This run uses the ASAP7 PDK with modified .lib files. The gates' delay, capacitance and power values were changed, so the results differ from those of the original ASAP7. The other PDK files (.lef, .gds, wire RC) are unchanged.

File: src/rtl/mina_fetch_unit.sv
// mina_fetch_unit: instruction fetch stage for the MINA CPU.
// Owns the fetch address and issues pipelined requests on a split
// request/response IMEM bus. Returned words go into a small prefetch queue
// that feeds the IF/ID boundary through a valid/ready handshake. A branch
// redirect flushes the queue and marks in-flight fetches to be dropped.
//
// Optional build macro: MINA_FETCH_PERF_EN adds three free-running
// performance counters (perf_fetched, perf_flushed, perf_stall).

module mina_fetch_unit #(
   parameter logic [31:0] INITIAL_IA  = 32'h0000_0000,
   parameter int unsigned QUEUE_DEPTH = 4,
   parameter int unsigned MAX_DROP_W  = $clog2(QUEUE_DEPTH) + 1
) (
   input  logic        clk,
   input  logic        rst,
   // IMEM request/response bus
   output logic        imem_req,
   output logic [31:0] imem_addr,
   input  logic        imem_gnt,
   input  logic        imem_rvalid,
   input  logic [31:0] imem_rdata,
   // branch redirect
   input  logic        redirect_valid,
   input  logic [31:0] redirect_ia,
   // IF/ID handshake
   output logic        if_valid,
   input  logic        if_ready,
   output logic [31:0] if_ia,
   output logic [31:0] if_ia_plus_4,
   output logic [31:0] if_ir
`ifdef MINA_FETCH_PERF_EN
   ,
   output logic [31:0] perf_fetched,
   output logic [31:0] perf_flushed,
   output logic [31:0] perf_stall
`endif
);

   localparam int unsigned PTR_W = (QUEUE_DEPTH > 1) ? $clog2(QUEUE_DEPTH) : 1;

   typedef logic [MAX_DROP_W-1:0] cnt_t;
   typedef logic [MAX_DROP_W:0]   sum_t;
   typedef logic [PTR_W-1:0]      ptr_t;

   localparam sum_t DEPTH_SUM = sum_t'(QUEUE_DEPTH);
   localparam cnt_t CNT_ONE   = cnt_t'(1);
   localparam ptr_t PTR_ONE   = ptr_t'(1);

   // ------------------------------------------------------------------
   // State
   // ------------------------------------------------------------------
   logic        req_en_q;
   logic [31:0] fetch_ia_q,    fetch_ia_d;
   logic [31:0] rsp_ia_q,      rsp_ia_d;
   cnt_t        outstanding_q, outstanding_d;
   cnt_t        drop_q,        drop_d;
   cnt_t        count_q,       count_d;
   ptr_t        wr_ptr_q,      wr_ptr_d;
   ptr_t        rd_ptr_q,      rd_ptr_d;

   logic [31:0] ia_mem_q [QUEUE_DEPTH];
   logic [31:0] ir_mem_q [QUEUE_DEPTH];

   // ------------------------------------------------------------------
   // Event decode
   // ------------------------------------------------------------------
   logic [31:0] redirect_target;
   sum_t        inflight;
   logic        req_fire;
   logic        rsp_fire;
   logic        rsp_keep;
   logic        rsp_drop;
   logic        push;
   logic        pop;

   // The low address bits of a redirect are discarded by design.
   logic        unused_redirect_lsbs;
   assign unused_redirect_lsbs = ^redirect_ia[1:0];

   assign redirect_target = {redirect_ia[31:2], 2'b00};

   // Credit: queued entries plus fetches still in the memory pipeline
   // (including ones that will be dropped) never exceed the queue depth,
   // so every kept response is guaranteed a free slot.
   assign inflight  = sum_t'(count_q) + sum_t'(outstanding_q);

   // req_en_q holds requests off while reset is asserted and for the first
   // cycle after release, so imem_req reads 0 throughout reset.
   assign imem_req  = req_en_q && !redirect_valid && (inflight < DEPTH_SUM);
   assign imem_addr = fetch_ia_q;

   assign req_fire  = imem_req && imem_gnt;
   // A response with nothing outstanding is a stale pre-reset beat; ignore it.
   assign rsp_fire  = imem_rvalid && (outstanding_q != '0);
   assign rsp_drop  = rsp_fire && (drop_q != '0);
   assign rsp_keep  = rsp_fire && (drop_q == '0);

   // A redirect wins over both queue operations in the same cycle.
   assign push      = rsp_keep && !redirect_valid;
   assign pop       = if_valid && if_ready && !redirect_valid;

   // ------------------------------------------------------------------
   // Next-state: fetch address, response address, credit counters
   // ------------------------------------------------------------------
   // Fetch-side bookkeeping: next fetch address, outstanding and drop counts.
   always_comb begin
      // NOTE: every combinational output gets a default first so no path
      // leaves it unassigned; otherwise synthesis infers a latch.
      fetch_ia_d    = fetch_ia_q;
      rsp_ia_d      = rsp_ia_q;
      outstanding_d = outstanding_q;
      drop_d        = drop_q;

      unique case ({req_fire, rsp_fire})
         2'b10:   outstanding_d = outstanding_q + CNT_ONE;
         2'b01:   outstanding_d = outstanding_q - CNT_ONE;
         default: outstanding_d = outstanding_q;
      endcase

      if (rsp_drop) begin
         drop_d = drop_q - CNT_ONE;
      end

      if (req_fire) begin
         fetch_ia_d = fetch_ia_q + 32'd4;
      end

      // The running response address tracks the next word to be kept; it
      // only advances on kept responses, since dropped ones precede them.
      if (push) begin
         rsp_ia_d = rsp_ia_q + 32'd4;
      end

      // Every fetch still in flight after this cycle belongs to the old
      // path and must be discarded when it returns.
      if (redirect_valid) begin
         fetch_ia_d = redirect_target;
         rsp_ia_d   = redirect_target;
         drop_d     = outstanding_d;
      end
   end

   // ------------------------------------------------------------------
   // Next-state: prefetch queue pointers and occupancy
   // ------------------------------------------------------------------
   // Circular-buffer pointer and occupancy update; redirect empties it.
   always_comb begin
      wr_ptr_d = wr_ptr_q;
      rd_ptr_d = rd_ptr_q;
      count_d  = count_q;

      if (redirect_valid) begin
         rd_ptr_d = wr_ptr_q;
         count_d  = '0;
      end else begin
         if (push) begin
            wr_ptr_d = wr_ptr_q + PTR_ONE;
         end
         if (pop) begin
            rd_ptr_d = rd_ptr_q + PTR_ONE;
         end
         unique case ({push, pop})
            2'b10:   count_d = count_q + CNT_ONE;
            2'b01:   count_d = count_q - CNT_ONE;
            default: count_d = count_q;
         endcase
      end
   end

   // ------------------------------------------------------------------
   // Registers
   // ------------------------------------------------------------------
   // Control state: async reset, all updates on the rising clock edge.
   always_ff @(posedge clk or posedge rst) begin
      if (rst) begin
         req_en_q      <= 1'b0;
         fetch_ia_q    <= INITIAL_IA;
         rsp_ia_q      <= INITIAL_IA;
         outstanding_q <= '0;
         drop_q        <= '0;
         count_q       <= '0;
         wr_ptr_q      <= '0;
         rd_ptr_q      <= '0;
      end else begin
         // NOTE: sequential state uses non-blocking assignments so every
         // register samples the pre-edge values regardless of block order.
         req_en_q      <= 1'b1;
         fetch_ia_q    <= fetch_ia_d;
         rsp_ia_q      <= rsp_ia_d;
         outstanding_q <= outstanding_d;
         drop_q        <= drop_d;
         count_q       <= count_d;
         wr_ptr_q      <= wr_ptr_d;
         rd_ptr_q      <= rd_ptr_d;
      end
   end

   // Queue storage: written on push, head read directly from the array.
   always_ff @(posedge clk or posedge rst) begin
      if (rst) begin
         // NOTE: the storage is reset because the head fields are driven
         // straight from it and must read zero after reset; a deep queue
         // mapped to RAM would instead gate the outputs and skip this.
         for (int i = 0; i < int'(QUEUE_DEPTH); i++) begin
            ia_mem_q[i] <= '0;
            ir_mem_q[i] <= '0;
         end
      end else if (push) begin
         ia_mem_q[wr_ptr_q] <= rsp_ia_q;
         ir_mem_q[wr_ptr_q] <= imem_rdata;
      end
   end

   // ------------------------------------------------------------------
   // IF/ID outputs
   // ------------------------------------------------------------------
   assign if_valid     = (count_q != '0);
   assign if_ia        = ia_mem_q[rd_ptr_q];
   assign if_ir        = ir_mem_q[rd_ptr_q];
   // Held at zero while the queue is empty so it reads 0 out of reset.
   assign if_ia_plus_4 = if_valid ? (if_ia + 32'd4) : 32'd0;

`ifdef MINA_FETCH_PERF_EN
   // ------------------------------------------------------------------
   // Performance counters
   // ------------------------------------------------------------------
   logic [31:0] perf_fetched_q;
   logic [31:0] perf_flushed_q;
   logic [31:0] perf_stall_q;
   logic [31:0] flush_inc;

   // Words lost to a redirect: queued entries, a kept word arriving in the
   // redirect cycle, and each old-path response dropped on return.
   always_comb begin
      flush_inc = 32'(rsp_drop);
      if (redirect_valid) begin
         flush_inc = flush_inc + 32'(count_q) + 32'(rsp_keep);
      end
   end

   // Free-running wrap-around event counters.
   always_ff @(posedge clk or posedge rst) begin
      if (rst) begin
         perf_fetched_q <= '0;
         perf_flushed_q <= '0;
         perf_stall_q   <= '0;
      end else begin
         perf_fetched_q <= perf_fetched_q + 32'(push);
         perf_flushed_q <= perf_flushed_q + flush_inc;
         perf_stall_q   <= perf_stall_q + 32'(if_ready && !if_valid);
      end
   end

   assign perf_fetched = perf_fetched_q;
   assign perf_flushed = perf_flushed_q;
   assign perf_stall   = perf_stall_q;
`endif

endmodule

File: config.mk
export PLATFORM = asap7
export DESIGN_NAME = mina_fetch_unit
export DESIGN_NICKNAME = d
export VERILOG_FILES = /design/src/rtl/mina_fetch_unit.sv
export SDC_FILE = /design/constraint.sdc
export NUM_CORES = 1
export LEC_CHECK = 0
export ABC_AREA = 0
export BUFFER_PORTS_ARGS = -buffer_cell BUFx2_ASAP7_75t_R
export CORE_UTILIZATION = 50
export CORNER = TC
export DETAILED_ROUTE_END_ITERATION = 6
export PLACE_DENSITY = 0.77
export SLEW_MARGIN = 20
export SYNTH_ARGS = -nofsm -noshare
export SYNTH_HDL_FRONTEND = slang
export SYNTH_SLANG_ARGS = --single-unit
export TC_NLDM_LIB_FILES = /design/modified/asap7sc7p5t_AO_RVT_TT_nldm_211120.lib /design/modified/asap7sc7p5t_INVBUF_RVT_TT_nldm_220122.lib /design/modified/asap7sc7p5t_OA_RVT_TT_nldm_211120.lib /design/modified/asap7sc7p5t_SIMPLE_RVT_TT_nldm_211120.lib /design/modified/asap7sc7p5t_SEQ_RVT_TT_nldm_220123.lib
export TNS_END_PERCENT = 50
File: constraint.sdc
# times in ps, capacitances in fF
create_clock -name clk -period 3050 [get_ports clk]
set_input_delay 610 -clock clk [delete_from_list [all_inputs] [get_ports clk]]
set_output_delay 610 -clock clk [all_outputs]
set_load 2 [all_outputs]
File: asap7_excerpts/config.mk
# Some lines of asap7/config.mk
# The design's config.mk overrides what is set with ?=.
export DONT_USE_CELLS          = *x1p*_ASAP7* *xp*_ASAP7*
export DONT_USE_CELLS          += SDF* ICG*
export PLACE_DENSITY ?= 0.60
export MIN_ROUTING_LAYER       ?= M2
export MIN_CLK_ROUTING_LAYER   ?= M4
export MAX_ROUTING_LAYER       ?= M7
File: asap7_excerpts/tech.lef
# Some lines of asap7/lef/asap7_tech_1x_201209.lef
LAYER M2
  TYPE ROUTING ;
  DIRECTION HORIZONTAL ;
  WIDTH 0.018 ;
  PITCH 0.045 0.036 ;
END M2
LAYER M3
  TYPE ROUTING ;
  DIRECTION VERTICAL ;
  PITCH 0.036 ;
  WIDTH 0.018 ;
END M3
LAYER M4
  TYPE ROUTING ;
  DIRECTION HORIZONTAL ;
  PITCH 0.048 ;
  WIDTH 0.024 ;
END M4
LAYER M5
  TYPE ROUTING ;
  DIRECTION VERTICAL ;
  PITCH 0.048 ;
  WIDTH 0.024 ;
END M5
LAYER M6
  TYPE ROUTING ;
  DIRECTION HORIZONTAL ;
  PITCH 0.064 ;
  WIDTH 0.032 ;
END M6
LAYER M7
  TYPE ROUTING ;
  DIRECTION VERTICAL ;
  PITCH 0.064 ;
  WIDTH 0.032 ;
  TYPE ROUTING ;
  DIRECTION VERTICAL ;
END M7
# Some lines of asap7/lef/asap7sc7p5t_28_R_1x_220121a.lef
SITE asap7sc7p5t
  CLASS CORE ;
  SIZE 0.054 BY 0.270 ;
END asap7sc7p5t
File: asap7_excerpts/setRC.tcl
# Some lines of asap7/setRC.tcl
# kohm/um and fF/um, for estimates until the routed wires are extracted.
set_layer_rc -layer M2 -resistance 4.62311E-02 -capacitance 1.84542E-01
set_layer_rc -layer M3 -resistance 3.63251E-02 -capacitance 1.53955E-01
set_layer_rc -layer M4 -resistance 2.03083E-02 -capacitance 1.89434E-01
set_layer_rc -layer M5 -resistance 1.93005E-02 -capacitance 1.71593E-01
set_layer_rc -layer M6 -resistance 1.18619E-02 -capacitance 1.76146E-01
set_layer_rc -layer M7 -resistance 1.25311E-02 -capacitance 1.47030E-01
set_wire_rc -signal -resistance 3.23151E-02 -capacitance 1.73323E-01
set_wire_rc -clock -resistance 5.13971E-02 -capacitance 1.44549E-01
File: asap7_excerpts/modified/cells.lib
/* modified .lib: these are not the original PDK's values */
/* Excerpt of the modified library that the flow read. It holds, for a selection of cell families,
   the type with the most instances after synthesis of run 1. Some cells of the worst setup path
   after synthesis of run 1 are included. Delay tables are given for some arcs of that path, cut to
   the rows and columns near its slews and loads. The other tables are samples, cut to their first
   index points. Units and nominal conditions, the same in each file, are given once. Everything
   else is left out. */
/* /design/modified/asap7sc7p5t_AO_RVT_TT_nldm_211120.lib (modified) */
library (asap7sc7p5t_AO_RVT_TT_nldm_211120) {
  delay_model : table_lookup;
  capacitive_load_unit (1,ff);
  leakage_power_unit : "1pW";
  time_unit : "1ps";
  voltage_unit : "1V";
  nom_voltage : 0.7;
  lu_table_template (delay_template_7x7_x1) {
    variable_1 : input_net_transition;
    variable_2 : total_output_net_capacitance;
  }
  cell (AO21x1_ASAP7_75t_R) {
    area : 0.08748;
    leakage_power () {
      value : 150.453;
    }
    pin (Y) {
      direction : output;
      function : "(A1 * A2) + (B)";
      timing () {
        related_pin : "A1";
        timing_sense : positive_unate;
        timing_type : combinational;
        cell_rise (delay_template_7x7_x1) {
          index_1 ("5, 10");
          index_2 ("0.72, 1.44, 2.88");
          values ( \
            "12.4531, 14.8973, 19.3387", \
            "13.2806, 15.7236, 20.1609" \
          );
        }
      }
    }
    pin (A1) {
      direction : input;
      capacitance : 0.461501;
    }
    pin (A2) {
      direction : input;
      capacitance : 0.473117;
    }
    pin (B) {
      direction : input;
      capacitance : 0.473712;
    }
  }
}
/* /design/modified/asap7sc7p5t_INVBUF_RVT_TT_nldm_220122.lib (modified) */
library (asap7sc7p5t_INVBUF_RVT_TT_nldm_211120) {
  lu_table_template (delay_template_7x7_x1) {
    variable_1 : input_net_transition;
    variable_2 : total_output_net_capacitance;
  }
  cell (BUFx2_ASAP7_75t_R) {
    area : 0.0729;
    leakage_power () {
      value : 98.2267;
    }
    pin (Y) {
      direction : output;
      function : "A";
      timing () {
        related_pin : "A";
        timing_sense : positive_unate;
        timing_type : combinational;
        cell_fall (delay_template_7x7_x1) {
          index_1 ("5, 10");
          index_2 ("1.44, 2.88, 5.76");
          values ( \
            "20.6853, 24.0998, 29.9942", \
            "22.5728, 26.0117, 31.9067" \
          );
        }
      }
    }
    pin (A) {
      direction : input;
      capacitance : 0.480851;
    }
  }
  cell (INVx1_ASAP7_75t_R) {
    area : 0.04374;
    leakage_power () {
      value : 39.3923;
    }
    pin (Y) {
      direction : output;
      function : "!A";
      timing () {
        related_pin : "A";
        timing_sense : negative_unate;
        timing_type : combinational;
        cell_rise (delay_template_7x7_x1) {
          index_1 ("10, 20, 40");
          index_2 ("1.44, 2.88");
          values ( \
            "11.6159, 17.3129", \
            "15.2686, 21.1646", \
            "20.6986, 28.2361" \
          );
        }
      }
    }
    pin (A) {
      direction : input;
      capacitance : 0.663323;
    }
  }
}
/* /design/modified/asap7sc7p5t_OA_RVT_TT_nldm_211120.lib (modified) */
library (asap7sc7p5t_OA_RVT_TT_nldm_211120) {
  lu_table_template (delay_template_7x7_x1) {
    variable_1 : input_net_transition;
    variable_2 : total_output_net_capacitance;
  }
  power_lut_template (power_template_7x7_x1) {
    variable_1 : input_transition_time;
    variable_2 : total_output_net_capacitance;
  }
  cell (OA21x2_ASAP7_75t_R) {
    area : 0.10206;
    leakage_power () {
      value : 183.157;
    }
    pin (Y) {
      direction : output;
      function : "(A1 * B) + (A2 * B)";
      timing () {
        related_pin : "A1";
        timing_sense : positive_unate;
        timing_type : combinational;
        cell_rise (delay_template_7x7_x1) {
          index_1 ("5, 10, 20");
          index_2 ("1.44, 2.88, 5.76");
          values ( \
            "21.4556, 25.207, 31.718", \
            "23.0026, 26.7514, 33.2544", \
            "26.3699, 30.0617, 36.5762" \
          );
        }
      }
      internal_power () {
        related_pin : "B";
        when : "(!A1 * A2)";
        rise_power (power_template_7x7_x1) {
          index_1 ("5, 10, 20");
          index_2 ("1.44, 2.88, 5.76");
          values ( \
            "0.169916, 0.178127, 0.186458", \
            "0.166293, 0.174257, 0.182801", \
            "0.1622, 0.165886, 0.175166" \
          );
        }
      }
    }
    pin (A1) {
      direction : input;
      capacitance : 0.615699;
    }
    pin (A2) {
      direction : input;
      capacitance : 0.649229;
    }
    pin (B) {
      direction : input;
      capacitance : 0.635646;
    }
  }
}
/* /design/modified/asap7sc7p5t_SIMPLE_RVT_TT_nldm_211120.lib (modified) */
library (asap7sc7p5t_SIMPLE_RVT_TT_nldm_211120) {
  lu_table_template (delay_template_7x7_x1) {
    variable_1 : input_net_transition;
    variable_2 : total_output_net_capacitance;
  }
  power_lut_template (power_template_7x7_x1) {
    variable_1 : input_transition_time;
    variable_2 : total_output_net_capacitance;
  }
  cell (AND2x2_ASAP7_75t_R) {
    area : 0.08748;
    leakage_power () {
      value : 112.34;
    }
    pin (Y) {
      direction : output;
      function : "(A * B)";
      timing () {
        related_pin : "B";
        timing_sense : positive_unate;
        timing_type : combinational;
        cell_rise (delay_template_7x7_x1) {
          index_1 ("10, 20, 40, 80");
          index_2 ("1.44, 2.88");
          values ( \
            "14.9398, 17.4997", \
            "17.104, 19.6449", \
            "20.7218, 23.3248", \
            "25.507, 28.1384" \
          );
        }
      }
    }
    pin (A) {
      direction : input;
      capacitance : 0.526825;
    }
    pin (B) {
      direction : input;
      capacitance : 0.573691;
    }
  }
  cell (AND4x1_ASAP7_75t_R) {
    area : 0.10206;
    pin (Y) {
      direction : output;
      function : "(A * B * C * D)";
      timing () {
        related_pin : "C";
        timing_sense : positive_unate;
        timing_type : combinational;
        cell_rise (delay_template_7x7_x1) {
          index_1 ("5, 10");
          index_2 ("2.88, 5.76");
          values ( \
            "28.5862, 37.301", \
            "29.3084, 38.0347" \
          );
        }
      }
    }
    pin (A) {
      direction : input;
      capacitance : 0.648136;
    }
    pin (B) {
      direction : input;
      capacitance : 0.602248;
    }
    pin (C) {
      direction : input;
      capacitance : 0.598741;
    }
    pin (D) {
      direction : input;
      capacitance : 0.618879;
    }
  }
  cell (FAx1_ASAP7_75t_R) {
    area : 0.20412;
    leakage_power () {
      value : 127.313;
    }
    pin (CON) {
      direction : output;
      function : "(!A * !B) + (!A * !CI) + (!B * !CI)";
      timing () {
        related_pin : "A";
        timing_sense : negative_unate;
        timing_type : combinational;
        cell_rise (delay_template_7x7_x1) {
          index_1 ("5, 10, 20");
          index_2 ("0.72, 1.44");
          values ( \
            "13.4062, 17.3389", \
            "14.5229, 18.4931", \
            "16.5211, 20.4863" \
          );
        }
      }
    }
    pin (SN) {
      direction : output;
      function : "(A * B * !CI) + (A * !B * CI) + (!A * B * CI) + (!A * !B * !CI)";
    }
    pin (A) {
      direction : input;
      capacitance : 1.93658;
    }
    pin (B) {
      direction : input;
      capacitance : 2.11651;
    }
    pin (CI) {
      direction : input;
      capacitance : 1.58413;
    }
  }
  cell (NAND2x1_ASAP7_75t_R) {
    area : 0.08748;
    leakage_power () {
      value : 89.4108;
    }
    pin (Y) {
      direction : output;
      function : "(!A) + (!B)";
      timing () {
        related_pin : "A";
        timing_sense : negative_unate;
        timing_type : combinational;
        cell_rise (delay_template_7x7_x1) {
          index_1 ("5, 10");
          index_2 ("0.72, 1.44");
          values ( \
            "11.4148, 14.6754", \
            "13.3018, 16.6694" \
          );
        }
      }
      internal_power () {
        related_pin : "B";
        rise_power (power_template_7x7_x1) {
          index_1 ("5, 10, 20");
          index_2 ("0.72, 1.44");
          values ( \
            "0.27727, 0.288299", \
            "0.266362, 0.275003", \
            "0.255571, 0.262146" \
          );
        }
      }
    }
    pin (A) {
      direction : input;
      capacitance : 0.950576;
    }
    pin (B) {
      direction : input;
      capacitance : 0.950718;
    }
  }
  cell (NOR2x1_ASAP7_75t_R) {
    area : 0.08748;
    leakage_power () {
      value : 81.2422;
    }
    pin (Y) {
      direction : output;
      function : "(!A * !B)";
      timing () {
        related_pin : "A";
        timing_sense : negative_unate;
        timing_type : combinational;
        cell_rise (delay_template_7x7_x1) {
          index_1 ("5, 10");
          index_2 ("0.72, 1.44");
          values ( \
            "8.64141, 11.2537", \
            "10.0414, 12.6743" \
          );
        }
      }
    }
    pin (A) {
      direction : input;
      capacitance : 0.931265;
    }
    pin (B) {
      direction : input;
      capacitance : 0.945977;
    }
  }
  cell (OR2x2_ASAP7_75t_R) {
    area : 0.08748;
    leakage_power () {
      value : 144.179;
    }
    pin (Y) {
      direction : output;
      function : "(A) + (B)";
      timing () {
        related_pin : "A";
        timing_sense : positive_unate;
        timing_type : combinational;
        cell_rise (delay_template_7x7_x1) {
          index_1 ("5, 10, 20");
          index_2 ("1.44, 2.88, 5.76");
          values ( \
            "21.6805, 25.6338, 32.7057", \
            "23.7478, 27.7197, 34.7949", \
            "27.6936, 31.6143, 38.6866" \
          );
        }
      }
    }
    pin (A) {
      direction : input;
      capacitance : 0.481381;
    }
    pin (B) {
      direction : input;
      capacitance : 0.494726;
    }
  }
  cell (TIEHIx1_ASAP7_75t_R) {
    area : 0.04374;
    leakage_power () {
      value : 0.552405;
    }
    pin (H) {
      direction : output;
      function : "1";
    }
  }
  cell (XOR2x2_ASAP7_75t_R) {
    area : 0.16038;
    leakage_power () {
      value : 256.046;
    }
    pin (Y) {
      direction : output;
      function : "(A * !B) + (!A * B)";
      timing () {
        related_pin : "A";
        timing_sense : positive_unate;
        timing_type : combinational;
        when : "!B";
        cell_rise (delay_template_7x7_x1) {
          index_1 ("5, 10, 20");
          index_2 ("1.44, 2.88");
          values ( \
            "18.3659, 21.4806", \
            "19.3276, 22.4403", \
            "21.111, 24.2091" \
          );
        }
      }
    }
    pin (A) {
      direction : input;
      capacitance : 0.95767;
    }
    pin (B) {
      direction : input;
      capacitance : 1.01091;
    }
  }
}
/* /design/modified/asap7sc7p5t_SEQ_RVT_TT_nldm_220123.lib (modified) */
library (asap7sc7p5t_SEQ_RVT_TT_nldm_220123) {
  lu_table_template (delay_template_7x7) {
    variable_1 : input_net_transition;
    variable_2 : total_output_net_capacitance;
  }
  power_lut_template (passive_power_template_7x1) {
    variable_1 : input_transition_time;
  }
  cell (DFFASRHQNx1_ASAP7_75t_R) {
    area : 0.37908;
    leakage_power () {
      value : 193.332;
    }
    pin (QN) {
      direction : output;
      function : "IQN";
      timing () {
        related_pin : "CLK";
        timing_sense : non_unate;
        timing_type : rising_edge;
        cell_rise (delay_template_7x7) {
          index_1 ("5, 10, 20");
          index_2 ("0.72, 1.44");
          values ( \
            "40.5159, 44.6134", \
            "41.8785, 45.9745", \
            "44.5292, 48.639" \
          );
        }
      }
    }
    pin (CLK) {
      direction : input;
      capacitance : 0.45827;
      internal_power () {
        when : "(!D * !RESETN * !SETN * !QN)";
        rise_power (passive_power_template_7x1) {
          index_1 ("5, 10, 20");
          values ( \
            "0.237642, 0.235056, 0.230713" \
          );
        }
      }
    }
    pin (D) {
      direction : input;
      capacitance : 0.556062;
    }
    pin (RESETN) {
      direction : input;
      capacitance : 0.732392;
    }
    pin (SETN) {
      direction : input;
      capacitance : 1.06866;
    }
    ff (IQN,IQNN) {
      clear : "!SETN";
      clocked_on : "CLK";
      next_state : "!D";
      preset : "!RESETN";
    }
  }
}
# results with the modified .lib
-- The excerpt's cells in the synthesized netlist of run 1
- cells by type (library cell ; number ; total area (um^2)):
    DFFASRHQNx1 ; 322 ; 122.064
    NAND2x1 ; 210 ; 18.371
    BUFx2 ; 183 ; 13.341
    OA21x2 ; 166 ; 16.942
    AND2x2 ; 156 ; 13.647
    AO21x1 ; 131 ; 11.460
    INVx1 ; 117 ; 5.118
    OR2x2 ; 75 ; 6.561
    NOR2x1 ; 22 ; 1.925
    XOR2x2 ; 18 ; 2.887
    AND4x1 ; 7 ; 0.714
    FAx1 ; 2 ; 0.408
    TIEHIx1 ; 1 ; 0.044
    types not in the excerpt (23) ; 429 ; 50.870
    all cells ; 1839 ; 264.350

-- Worst setup path after synthesis of run 1, arc by arc
Ideal clock, no wire load.
- path type: input to output
- arrival at the input port: 610.0 ps
- arc by arc (library cell ; arc ; edge in and out ; slew at the input (ps) ; load (fF) ; arc delay (ps) ; output arrival (ps)):
    BUFx2 ; A->Y ; fall->fall ; 0.0 ; 4.60 ; 25.7 ; 635.7
    INVx1 ; A->Y ; fall->rise ; 22.3 ; 2.74 ; 21.4 ; 657.1
    AND2x2 ; B->Y ; rise->rise ; 28.6 ; 1.52 ; 18.8 ; 675.9
    AND4x1 ; C->Y ; rise->rise ; 9.0 ; 2.95 ; 29.4 ; 705.3
- data arrival time: 705.3 ps
- data required time: 2440.0 ps
- path slack: 1734.7 ps

# results with the modified .lib
==> flow_summary.toml, run 1 <==
[power_and_ir_drop]
seqPwrFrac = 0.343
pwr-share-comb = 0.514
p_switching_mw = 0.233
internal-power_mw = 0.386
p_per_area_nw_per_um2 = 2100
switching_share = 0.376
p_clk_frac = 0.144
vdd_drop_max_mv = 0.826
p_leak_nw = 179

[timing]
maxSlewViolCount = 0
rsz0062_at_grt = "false"
tightest_slew_ps = 254
tns_ps = 0
hold_viol_final = 0
period_minus_slack_ps = 1411
setup_viol = 0
skew_ps = 12.4
timing.fmax_mhz = 709
slew_headroom = 0.205
fin_crit_sh = 0.463

[synth]
syn-cell-area_um2 = 264
synthCells = 1839
synth-seq-cells = 322
syn_area_per_cell_um2 = 0.144
yosys_warnings = 1
yosys_most_used_dff = "DFFASRHQNx1"
ys_seq_area_frac = 0.462
async_flop_share = 1.00
synth.distinct_cells = 36

[global_routing]
grt_pass1_wl_um = 8710
grt-ovfl-total = 0
grt_pass1_vias = 16600
grt_usage = 0.107
grt_max_degree = 116

[worst_setup_path]
timing.rr.start = "drop_q[1]"
end_kind = "output port"
r2r_cells = 6
critPathMaxFanout = 40
crit_arrival_ps = 801
r2r_setup_slack_ps = 2496
critPathKind = "input pin to output port"
crit_path_start_kind = "input pin"
worstPathRequired_ps = 2440
r2r-end = "ir_mem_q[65]"

[cts]
cts_hold_buffers = 0
cts_resized = 0
path_clk_slew_ps = 17
cts_buffers = 20
clockBufferDepth = 3
postCtsSetupRepairBufs = 0
clock_latency_ps = 103
htree_levels = 1
cts_sinks = 322
root_buffer = "BUFx8"
cts_tree = "built"

[cells_and_area]
stdcell_count = 2398
n_antenna_cell = 0
fillers = 2602
fin_nets = 2290
drive_gt1_frac = 0.347
area_growth_pct = 11.7

[routing]
drt-pass1-iter-count = 3
final_antenna_net_count = 0
drc = 0
wl_per_cell_um = 2.33
drt-initial-drc-count = 429
vias = 18200
via_per_inst = 7.59
wirelength_um = 5580

[floorplanning]
dieArea_um2 = 625
io_pins = 200
core_area_um2 = 521
fp-row-count = 84
die_w_um = 25.0
dieHeight_um = 25.0
start_util = 0.508

[worst_hold_path]
whs_path_depth = 1
hold_class = "register to register"
hold_end = "ia_mem_q[82]"
min-delay-start = "ia_mem_q[82]"

[run]
drv_cap = 0

[placement]
dpl.cell_count = 2362
numPortBuffers = 191
dp_hpwl_um = 3660
gp_congestion = 0.549

[status]
outcome = "finished clean"
per-stage QoR:
stage / hold slack, ps / power [mW] / utilization / setup slack [ps] / area (um2)
after CTS: 42.2 / 0.622 / 0.566 / 1638 / 295
after global placement: 42.4 / 0.528 / 0.549 / 1637 / 286
final: 42.1 / 0.619 / 0.567 / 1639 / 295
after global routing: 43.8 / 0.642 / 0.567 / 1628 / 295
after detailed placement: 42.6 / 0.533 / 0.550 / 1639 / 286
after floorplan: 41.1 / 0.484 / - / 1546 / 279
worst max-delay path, cell delays in order:
cell and delay (ps):
BUFx2 31, INVx1 14, BUFx3 59, AND2x2 29, AND4x1 26, BUFx2 26
sequential cells by signal (all words and copies together) (netlist names):
name and count:
ir_mem_q 128, ia_mem_q 120, imem_addr 30, rsp_ia_q 30, count_q 3, drop_q 3
outstanding_q 3, rd_ptr_q 2, wr_ptr_q 2, req_en_q 1
how the worst max path moves through the flow:
| stage | from | to | slack [ps] | depth (start not counted) |
|---|---|---|---|---|
| floorplan | rst | count_q[0] | 1546 | 1 |
| global placement | redirect_valid | imem_req | 1637 | 6 |
| detailed placement | redirect_valid | imem_req | 1639 | 6 |
| CTS | redirect_valid | imem_req | 1638 | 6 |
| global route | redirect_valid | imem_req | 1628 | 6 |
| finish | redirect_valid | imem_req | 1639 | 6 |
cells in the mapped netlist, types with 19 or more instances:
| cell type | n | area share |
|---|---|---|
| AO32x1 | 19 | 0.0084 |
| OA211x2 | 66 | 0.029 |
| AOI21x1 | 97 | 0.043 |
| OR2x2 | 75 | 0.025 |
| BUFx2 | 183 | 0.050 |
| AND2x2 | 156 | 0.052 |
| NAND2x1 | 210 | 0.069 |
| INVx1 | 117 | 0.019 |
| NOR2x1 | 22 | 0.0073 |
| AO21x1 | 131 | 0.043 |
| AND3x1 | 41 | 0.014 |
| OAI21x1 | 65 | 0.029 |
| DFFASRHQNx1 | 322 | 0.46 |
| OA21x2 | 166 | 0.064 |
| OR3x1 | 58 | 0.019 |
logic make-up after synthesis:
kind of cell             synth area share
buffers and inverters              0.0707
other                            0.000331
AND/OR/NAND/NOR                     0.202
flip-flops                          0.462
XOR/XNOR                           0.0212
adder cells (fa/ha/maj)           0.00204
AO/OA/AOI/OAI                       0.242
area by class of cell:
cell class                      count  area, um2  share of cell area
Timing Repair Buffer              215       17.0              0.0576
Clock buffer                       26       7.48              0.0253
Tap cell                          168       4.90              0.0166
Tie cell                          329       14.4              0.0488
Multi-Input combinational cell   1213        124               0.418
Sequential cell                   322        122               0.414
Inverter                          117       5.21              0.0176
Clock inverter                      8      0.627             0.00212
power groups by stage:
| stage | Combinational [mW] | Sequential, mW | Clock (mW) |
|---|---|---|---|
| floorplan | 0.274 | 0.210 | 0 |
| global placement | 0.314 | 0.214 | 0 |
| detailed placement | 0.318 | 0.215 | 0 |
| CTS | 0.319 | 0.212 | 0.0898 |
| global route | 0.334 | 0.215 | 0.0932 |
| finish | 0.318 | 0.212 | 0.0889 |
routing by layer:
layer | vias up | wire [um] | global-route usage
M7 | - | 0 | 0
M6 | 0 | 0 | 0
M5 | 0 | 164 | 0.0210
M4 | 126 | 752 | 0.0277
M3 | 1352 | 2650 | 0.211
M2 | 10200 | 2020 | 0.264
M1 | 6543 | - | -
cell usage in the layout (no fill, tap or decap), types with 18 or more instances in the layout:
cell type,n
BUFx2,192
OR3x1,58
INVx1,114
AND3x1,41
TIEHIx1,323
AOI21x1,97
NOR2x1,22
DFFASRHQNx1,322
AO211x2,18
AND2x2,156
AO32x1,19
OA21x2,166
XOR2x2,18
OR2x2,75
BUFx16f,20
AO21x1,131
NAND2x1,210
OAI21x1,65
OA211x2,66
No activity file was read; power rests on OpenSTA's default activity.
==> run 2, diff against run 1 <==
--- a/config.mk
+++ b/config.mk
@@ -10,7 +10,7 @@
 export CORE_UTILIZATION = 50
 export CORNER = TC
 export DETAILED_ROUTE_END_ITERATION = 6
-export PLACE_DENSITY = 0.77
+export PLACE_DENSITY = 0.8
 export SLEW_MARGIN = 20
 export SYNTH_ARGS = -nofsm -noshare
 export SYNTH_HDL_FRONTEND = slang
==> constraint.sdc (replaced) <==
# times in ps, capacitances in fF
create_clock -name clk -period 1213 [get_ports clk]
set_input_delay 242.6 -clock clk [delete_from_list [all_inputs] [get_ports clk]]
set_output_delay 242.6 -clock clk [all_outputs]
set_load 2 [all_outputs]
# results with the modified .lib
==> run 2 against run 1 <==
Against the previous run:
- hold slack gained 0.12 ps
- via count grew 1.2%
- combinational power grew to 2.5 times the previous value
- critical path depth grew 3
- sequential power grew to 2.5 times the previous value
- clock power grew to 2.5 times the previous value
- utilization grew 0.25 points
- sequential share of layout area shrank 0.18 points
- clock-buffer cell count shrank 1
- critical path type is now register to output port
==> flow_summary.toml, run 2 (same netlist as run 1, synthesis figures left out) <==
[status]
outcome = "finished clean"

[worst_setup_path]
startpoint = "rd_ptr_q[0]"
r2r-end = "ia_mem_q[3]"
critPathMaxFanout = 108
endpoint = "if_ia_plus_4[29]"
crit_arrival_ps = 602
crit_path_start_kind = "register"
end_kind = "output port"
r2r_cells = 8
timing.rr.start = "drop_q[1]"
worstPathRequired_ps = 970
critPathKind = "register to output port"
r2r_setup_slack_ps = 514

[cells_and_area]
drive_gt1_frac = 0.348
layout_common_cells = "TIEHIx1, DFFASRHQNx1, NAND2x1, BUFx2, OA21x2"
final_common_cell = "TIEHIx1"
area_growth_pct = 12.2
ff_latch_area_um2 = 122
fillers = 2572
fin_nets = 2293
final_area_um2 = 297
multiInputGateArea_um2 = 124
n_antenna_cell = 0
postLayoutCoreUtil = 0.570
largest_reg_flops = 128
top_register = "ir_mem_q"
top_regs = "ir_mem_q (128), ia_mem_q (120)"

[timing]
tns_ps = 0
maxSlewViolCount = 0
fin_crit_sh = 0.696
skew_ps = 9.28
hold_viol_final = 0
slew_headroom = 0.202
setup_viol = 0
timing.fmax_mhz = 1180
fin_ws_ps = 368
rsz0062_at_grt = "false"
tightest_slew_ps = 255
period_minus_slack_ps = 845

[cts]
cts_sinks = 322
cts_buffers = 20
postCtsSetupRepairBufs = 0
cts_tree = "built"
clockBufferDepth = 3
root_buffer = "BUFx8"
clock_latency_ps = 100
htree_levels = 1
cts_resized = 0
path_clk_slew_ps = 18
cts_hold_buffers = 0

[routing]
drt-initial-drc-count = 527
drc = 0
drt-pass1-iter-count = 4
final_antenna_net_count = 0
wl_per_cell_um = 2.35
wirelength_um = 5660
vias = 18400
via_per_inst = 7.67

[floorplanning]
die_w_um = 25.0
fp-row-count = 84
dieArea_um2 = 625
dieHeight_um = 25.0
core_area_um2 = 521
start_util = 0.508
io_pins = 200

[global_routing]
grt-ovfl-total = 0
grt_max_degree = 109
grt_usage = 0.108
grt_pass1_wl_um = 8800
grt_pass1_vias = 16600

[run]
drv_cap = 0

[power_and_ir_drop]
p_per_area_nw_per_um2 = 5280
vdd_drop_max_mv = 1.52
p_leak_nw = 181

[placement]
pre_cts_ws_ps = 371
dp_hpwl_um = 3690
gp_congestion = 0.551
dpl_cell_area_um2 = 286
numPortBuffers = 191

[worst_hold_path]
hold_class = "register to register"
[run 2: per-layer routing]
layer,vias up,track usage,wire length [um]
M1,6551,-,-
M2,10300,0.273,2030
M3,1382,0.216,2730
M4,143,0.0232,737
M5,2,0.0185,147
M6,0,0,6
M7,-,0,0
[run 2: how the worst min path moves through the flow]
stage | start | slack (ps) | cells after the start | end
floorplan | ia_mem_q[80] | 41 | 1 | ia_mem_q[80]
global placement | ia_mem_q[70] | 42 | 1 | ia_mem_q[70]
detailed placement | ia_mem_q[70] | 43 | 1 | ia_mem_q[70]
CTS | ia_mem_q[70] | 42 | 1 | ia_mem_q[70]
global route | ia_mem_q[83] | 43 | 1 | ia_mem_q[83]
finish | ia_mem_q[94] | 42 | 1 | ia_mem_q[94]
[run 2: per-stage QoR]
step                cells  hold slack [ps]  power [mW]
floorplan            2166             41.1        1.22
global placement     2359             42.3        1.33
detailed placement   2359             42.6        1.34
CTS                  2395             42.2        1.56
global route         2403             42.9        1.62
finish               2403             42.2        1.57
[run 2: area by class of cell]
type | instances | area share
Sequential cell | 322 | 0.412
Clock buffer | 25 | 0.0248
Tie cell | 329 | 0.0485
Tap cell | 168 | 0.0165
Inverter | 117 | 0.0176
Timing Repair Buffer | 218 | 0.0616
Multi-Input combinational cell | 1213 | 0.417
Clock inverter | 11 | 0.00275
[run 2: power by group]
part           internal, mW  switching, mW  total, mW  leakage [nW]
clock                 0.112          0.112      0.224          8.99
sequential            0.443         0.0915      0.534          40.4
combinational         0.419          0.388      0.807           132
[run 2: worst max-delay path: stages (launching register included)]
cell and delay (ps):
DFFASRHQNx1 46, BUFx6f 59, INVx3 104, OAI21x1 30, AO21x1 29, AND4x1 46
AND3x1 72, NAND2x1 20, OA211x2 40, BUFx2 26
==> run 3, diff against run 2 <==
==> constraint.sdc (replaced) <==
# times in ps, capacitances in fF
create_clock -name clk -period 690 [get_ports clk]
set_input_delay 138 -clock clk [delete_from_list [all_inputs] [get_ports clk]]
set_output_delay 138 -clock clk [all_outputs]
set_load 2 [all_outputs]
# results with the modified .lib
==> run 3 against run 2 <==
Against the previous run:
- via count up 0.50%
- hold slack worse by 0.34 ps
- routed wire length up 0.32%
- first-iteration DRC count is 14% lower
- register-to-register slack worse by 280 ps
- largest power group unchanged
- final area fell by 0.22%
- cell count rose by 0.21%
- die area unchanged
- clock skew grew 1.3 ps
- critical path depth rose by 1
==> flow_summary.toml, run 3 (same netlist as run 1, synthesis figures left out) <==
[power_and_ir_drop]
vdd_drop_max_mv = 2.66
p_leak_nw = 180
p_per_area_nw_per_um2 = 9260

[routing]
vias = 18500
drt-initial-drc-count = 454
final_antenna_net_count = 0
drt-pass1-iter-count = 4
wl_per_cell_um = 2.36
via_per_inst = 7.69
wirelength_um = 5680
drc = 0

[cts]
clockBufferDepth = 3
htree_levels = 1
cts_buffers = 21
cts_hold_buffers = 0
root_buffer = "BUFx8"
cts_tree = "built"
clock_latency_ps = 101
cts_sinks = 322
path_clk_slew_ps = 17

[worst_setup_path]
end_kind = "output port"
r2r-end = "ia_mem_q[68]"
r2r_cells = 8
critPathMaxFanout = 40
critPathKind = "register to output port"
timing.rr.start = "drop_q[1]"
crit_path_start_kind = "register"
r2r_setup_slack_ps = 229
worstPathRequired_ps = 552
crit_arrival_ps = 510

[floorplanning]
io_pins = 200
fp-row-count = 84
dieHeight_um = 25.0
die_w_um = 25.0
dieArea_um2 = 625
start_util = 0.508
core_area_um2 = 521

[timing]
timing.fmax_mhz = 1540
tns_ps = 0
fin_crit_sh = 0.939
maxSlewViolCount = 0
setup_viol = 0
tightest_slew_ps = 241
skew_ps = 10.5
rsz0062_at_grt = "false"
fin_ws_ps = 42.2
slew_headroom = 0.246
hold_ws_ps = 41.9
hold_viol_final = 0
period_minus_slack_ps = 648

[global_routing]
grt_usage = 0.108
grt_pass1_wl_um = 8820
grt_max_degree = 103
grt_pass1_vias = 16700
grt-ovfl-total = 0

[cells_and_area]
largest_reg_flops = 128
final_common_cell = "TIEHIx1"
n_antenna_cell = 0
top_regs = "ir_mem_q (128), ia_mem_q (120)"
postLayoutCoreUtil = 0.568
layout_common_cells = "TIEHIx1, DFFASRHQNx1, NAND2x1, BUFx2, OA21x2"
top_register = "ir_mem_q"
fillers = 2558
fin_nets = 2301
drive_gt1_frac = 0.350
area_growth_pct = 11.9

[worst_hold_path]
min-delay-start = "ia_mem_q[71]"
hold_end = "ia_mem_q[71]"
whs_path_depth = 1
hold_class = "register to register"

[placement]
gp_congestion = 0.579
dp_hpwl_um = 3730
numPortBuffers = 191
pre_cts_ws_ps = 78.6

[status]
outcome = "finished clean"

[run]
drv_cap = 0
## run 3: cell count changes in the layout (fill, tap and decap cells not counted), sizes merged
cell     previous run  this run
BUF               243       251
CKINVDC             0         1
INV               128       124
## run 3: what timing repair did
item,CTS,global route
setup buffers,1,8
gates resized for setup,2,1
endpoints found under the setup margin,12,4
## run 3: metrics by stage
| step | instance area [um2] | total power [mW] | cells |
|---|---|---|---|
| final | 296 | 2.74 | 2408 |
| after global routing | 296 | 2.84 | 2408 |
| after detailed placement | 287 | 2.36 | 2365 |
| after global placement | 287 | 2.33 | 2365 |
| after floorplan | 279 | 2.13 | 2166 |
| after CTS | 295 | 2.74 | 2400 |
## run 3: worst max path at each step
stage | to | from | slack (ps) | depth (start not counted)
finish | if_ia_plus_4[29] | rd_ptr_q[0] | 42 | 10
global placement | if_ia_plus_4[29] | rd_ptr_q[0] | 85 | 8
detailed placement | if_ia_plus_4[29] | rd_ptr_q[0] | 79 | 8
global route | if_ia_plus_4[29] | rd_ptr_q[0] | 25 | 10
floorplan | count_q[0] | rst | 111 | 1
CTS | if_ia_plus_4[29] | rd_ptr_q[0] | 8 | 10
## run 3: per-layer routing
layer | global-route usage | wire length (um) | vias up
M3 | 0.215 | 2730 | 1397
M2 | 0.270 | 2010 | 10400
M4 | 0.0234 | 759 | 161
M1 | - | - | 6564
M7 | 0 | 0 | -
M5 | 0.0224 | 175 | 2
M6 | 0 | 0 | 0
## run 3: critical path: stages (launching register included)
cell and delay (ps):
DFFASRHQNx1 70, BUFx3 54, BUFx6f 53, NAND2x1 21, OA211x2 32, OA222x2 45
AND4x1 34, AND2x2 18, NAND2x1 9, OA211x2 37, BUFx2 27
## run 3: layout make-up
type / instances / area, um2 / area share
multi-input cells: 1213 / 124 / 0.418
tie cells: 329 / 14.4 / 0.0486
clock inverters: 8 / 0.889 / 0.00301
inverters: 117 / 5.29 / 0.0179
repair buffers: 225 / 17.7 / 0.0598
flip-flops and latches: 322 / 122 / 0.413
well taps: 168 / 4.90 / 0.0166
clock buffers: 26 / 7.12 / 0.0240
## run 3: power breakdown
group	total, mW	internal, mW	switching (mW)
clock	0.385	0.188	0.197
sequential	0.943	0.779	0.164
combinational	1.41	0.731	0.681
total	2.74	1.70	1.04
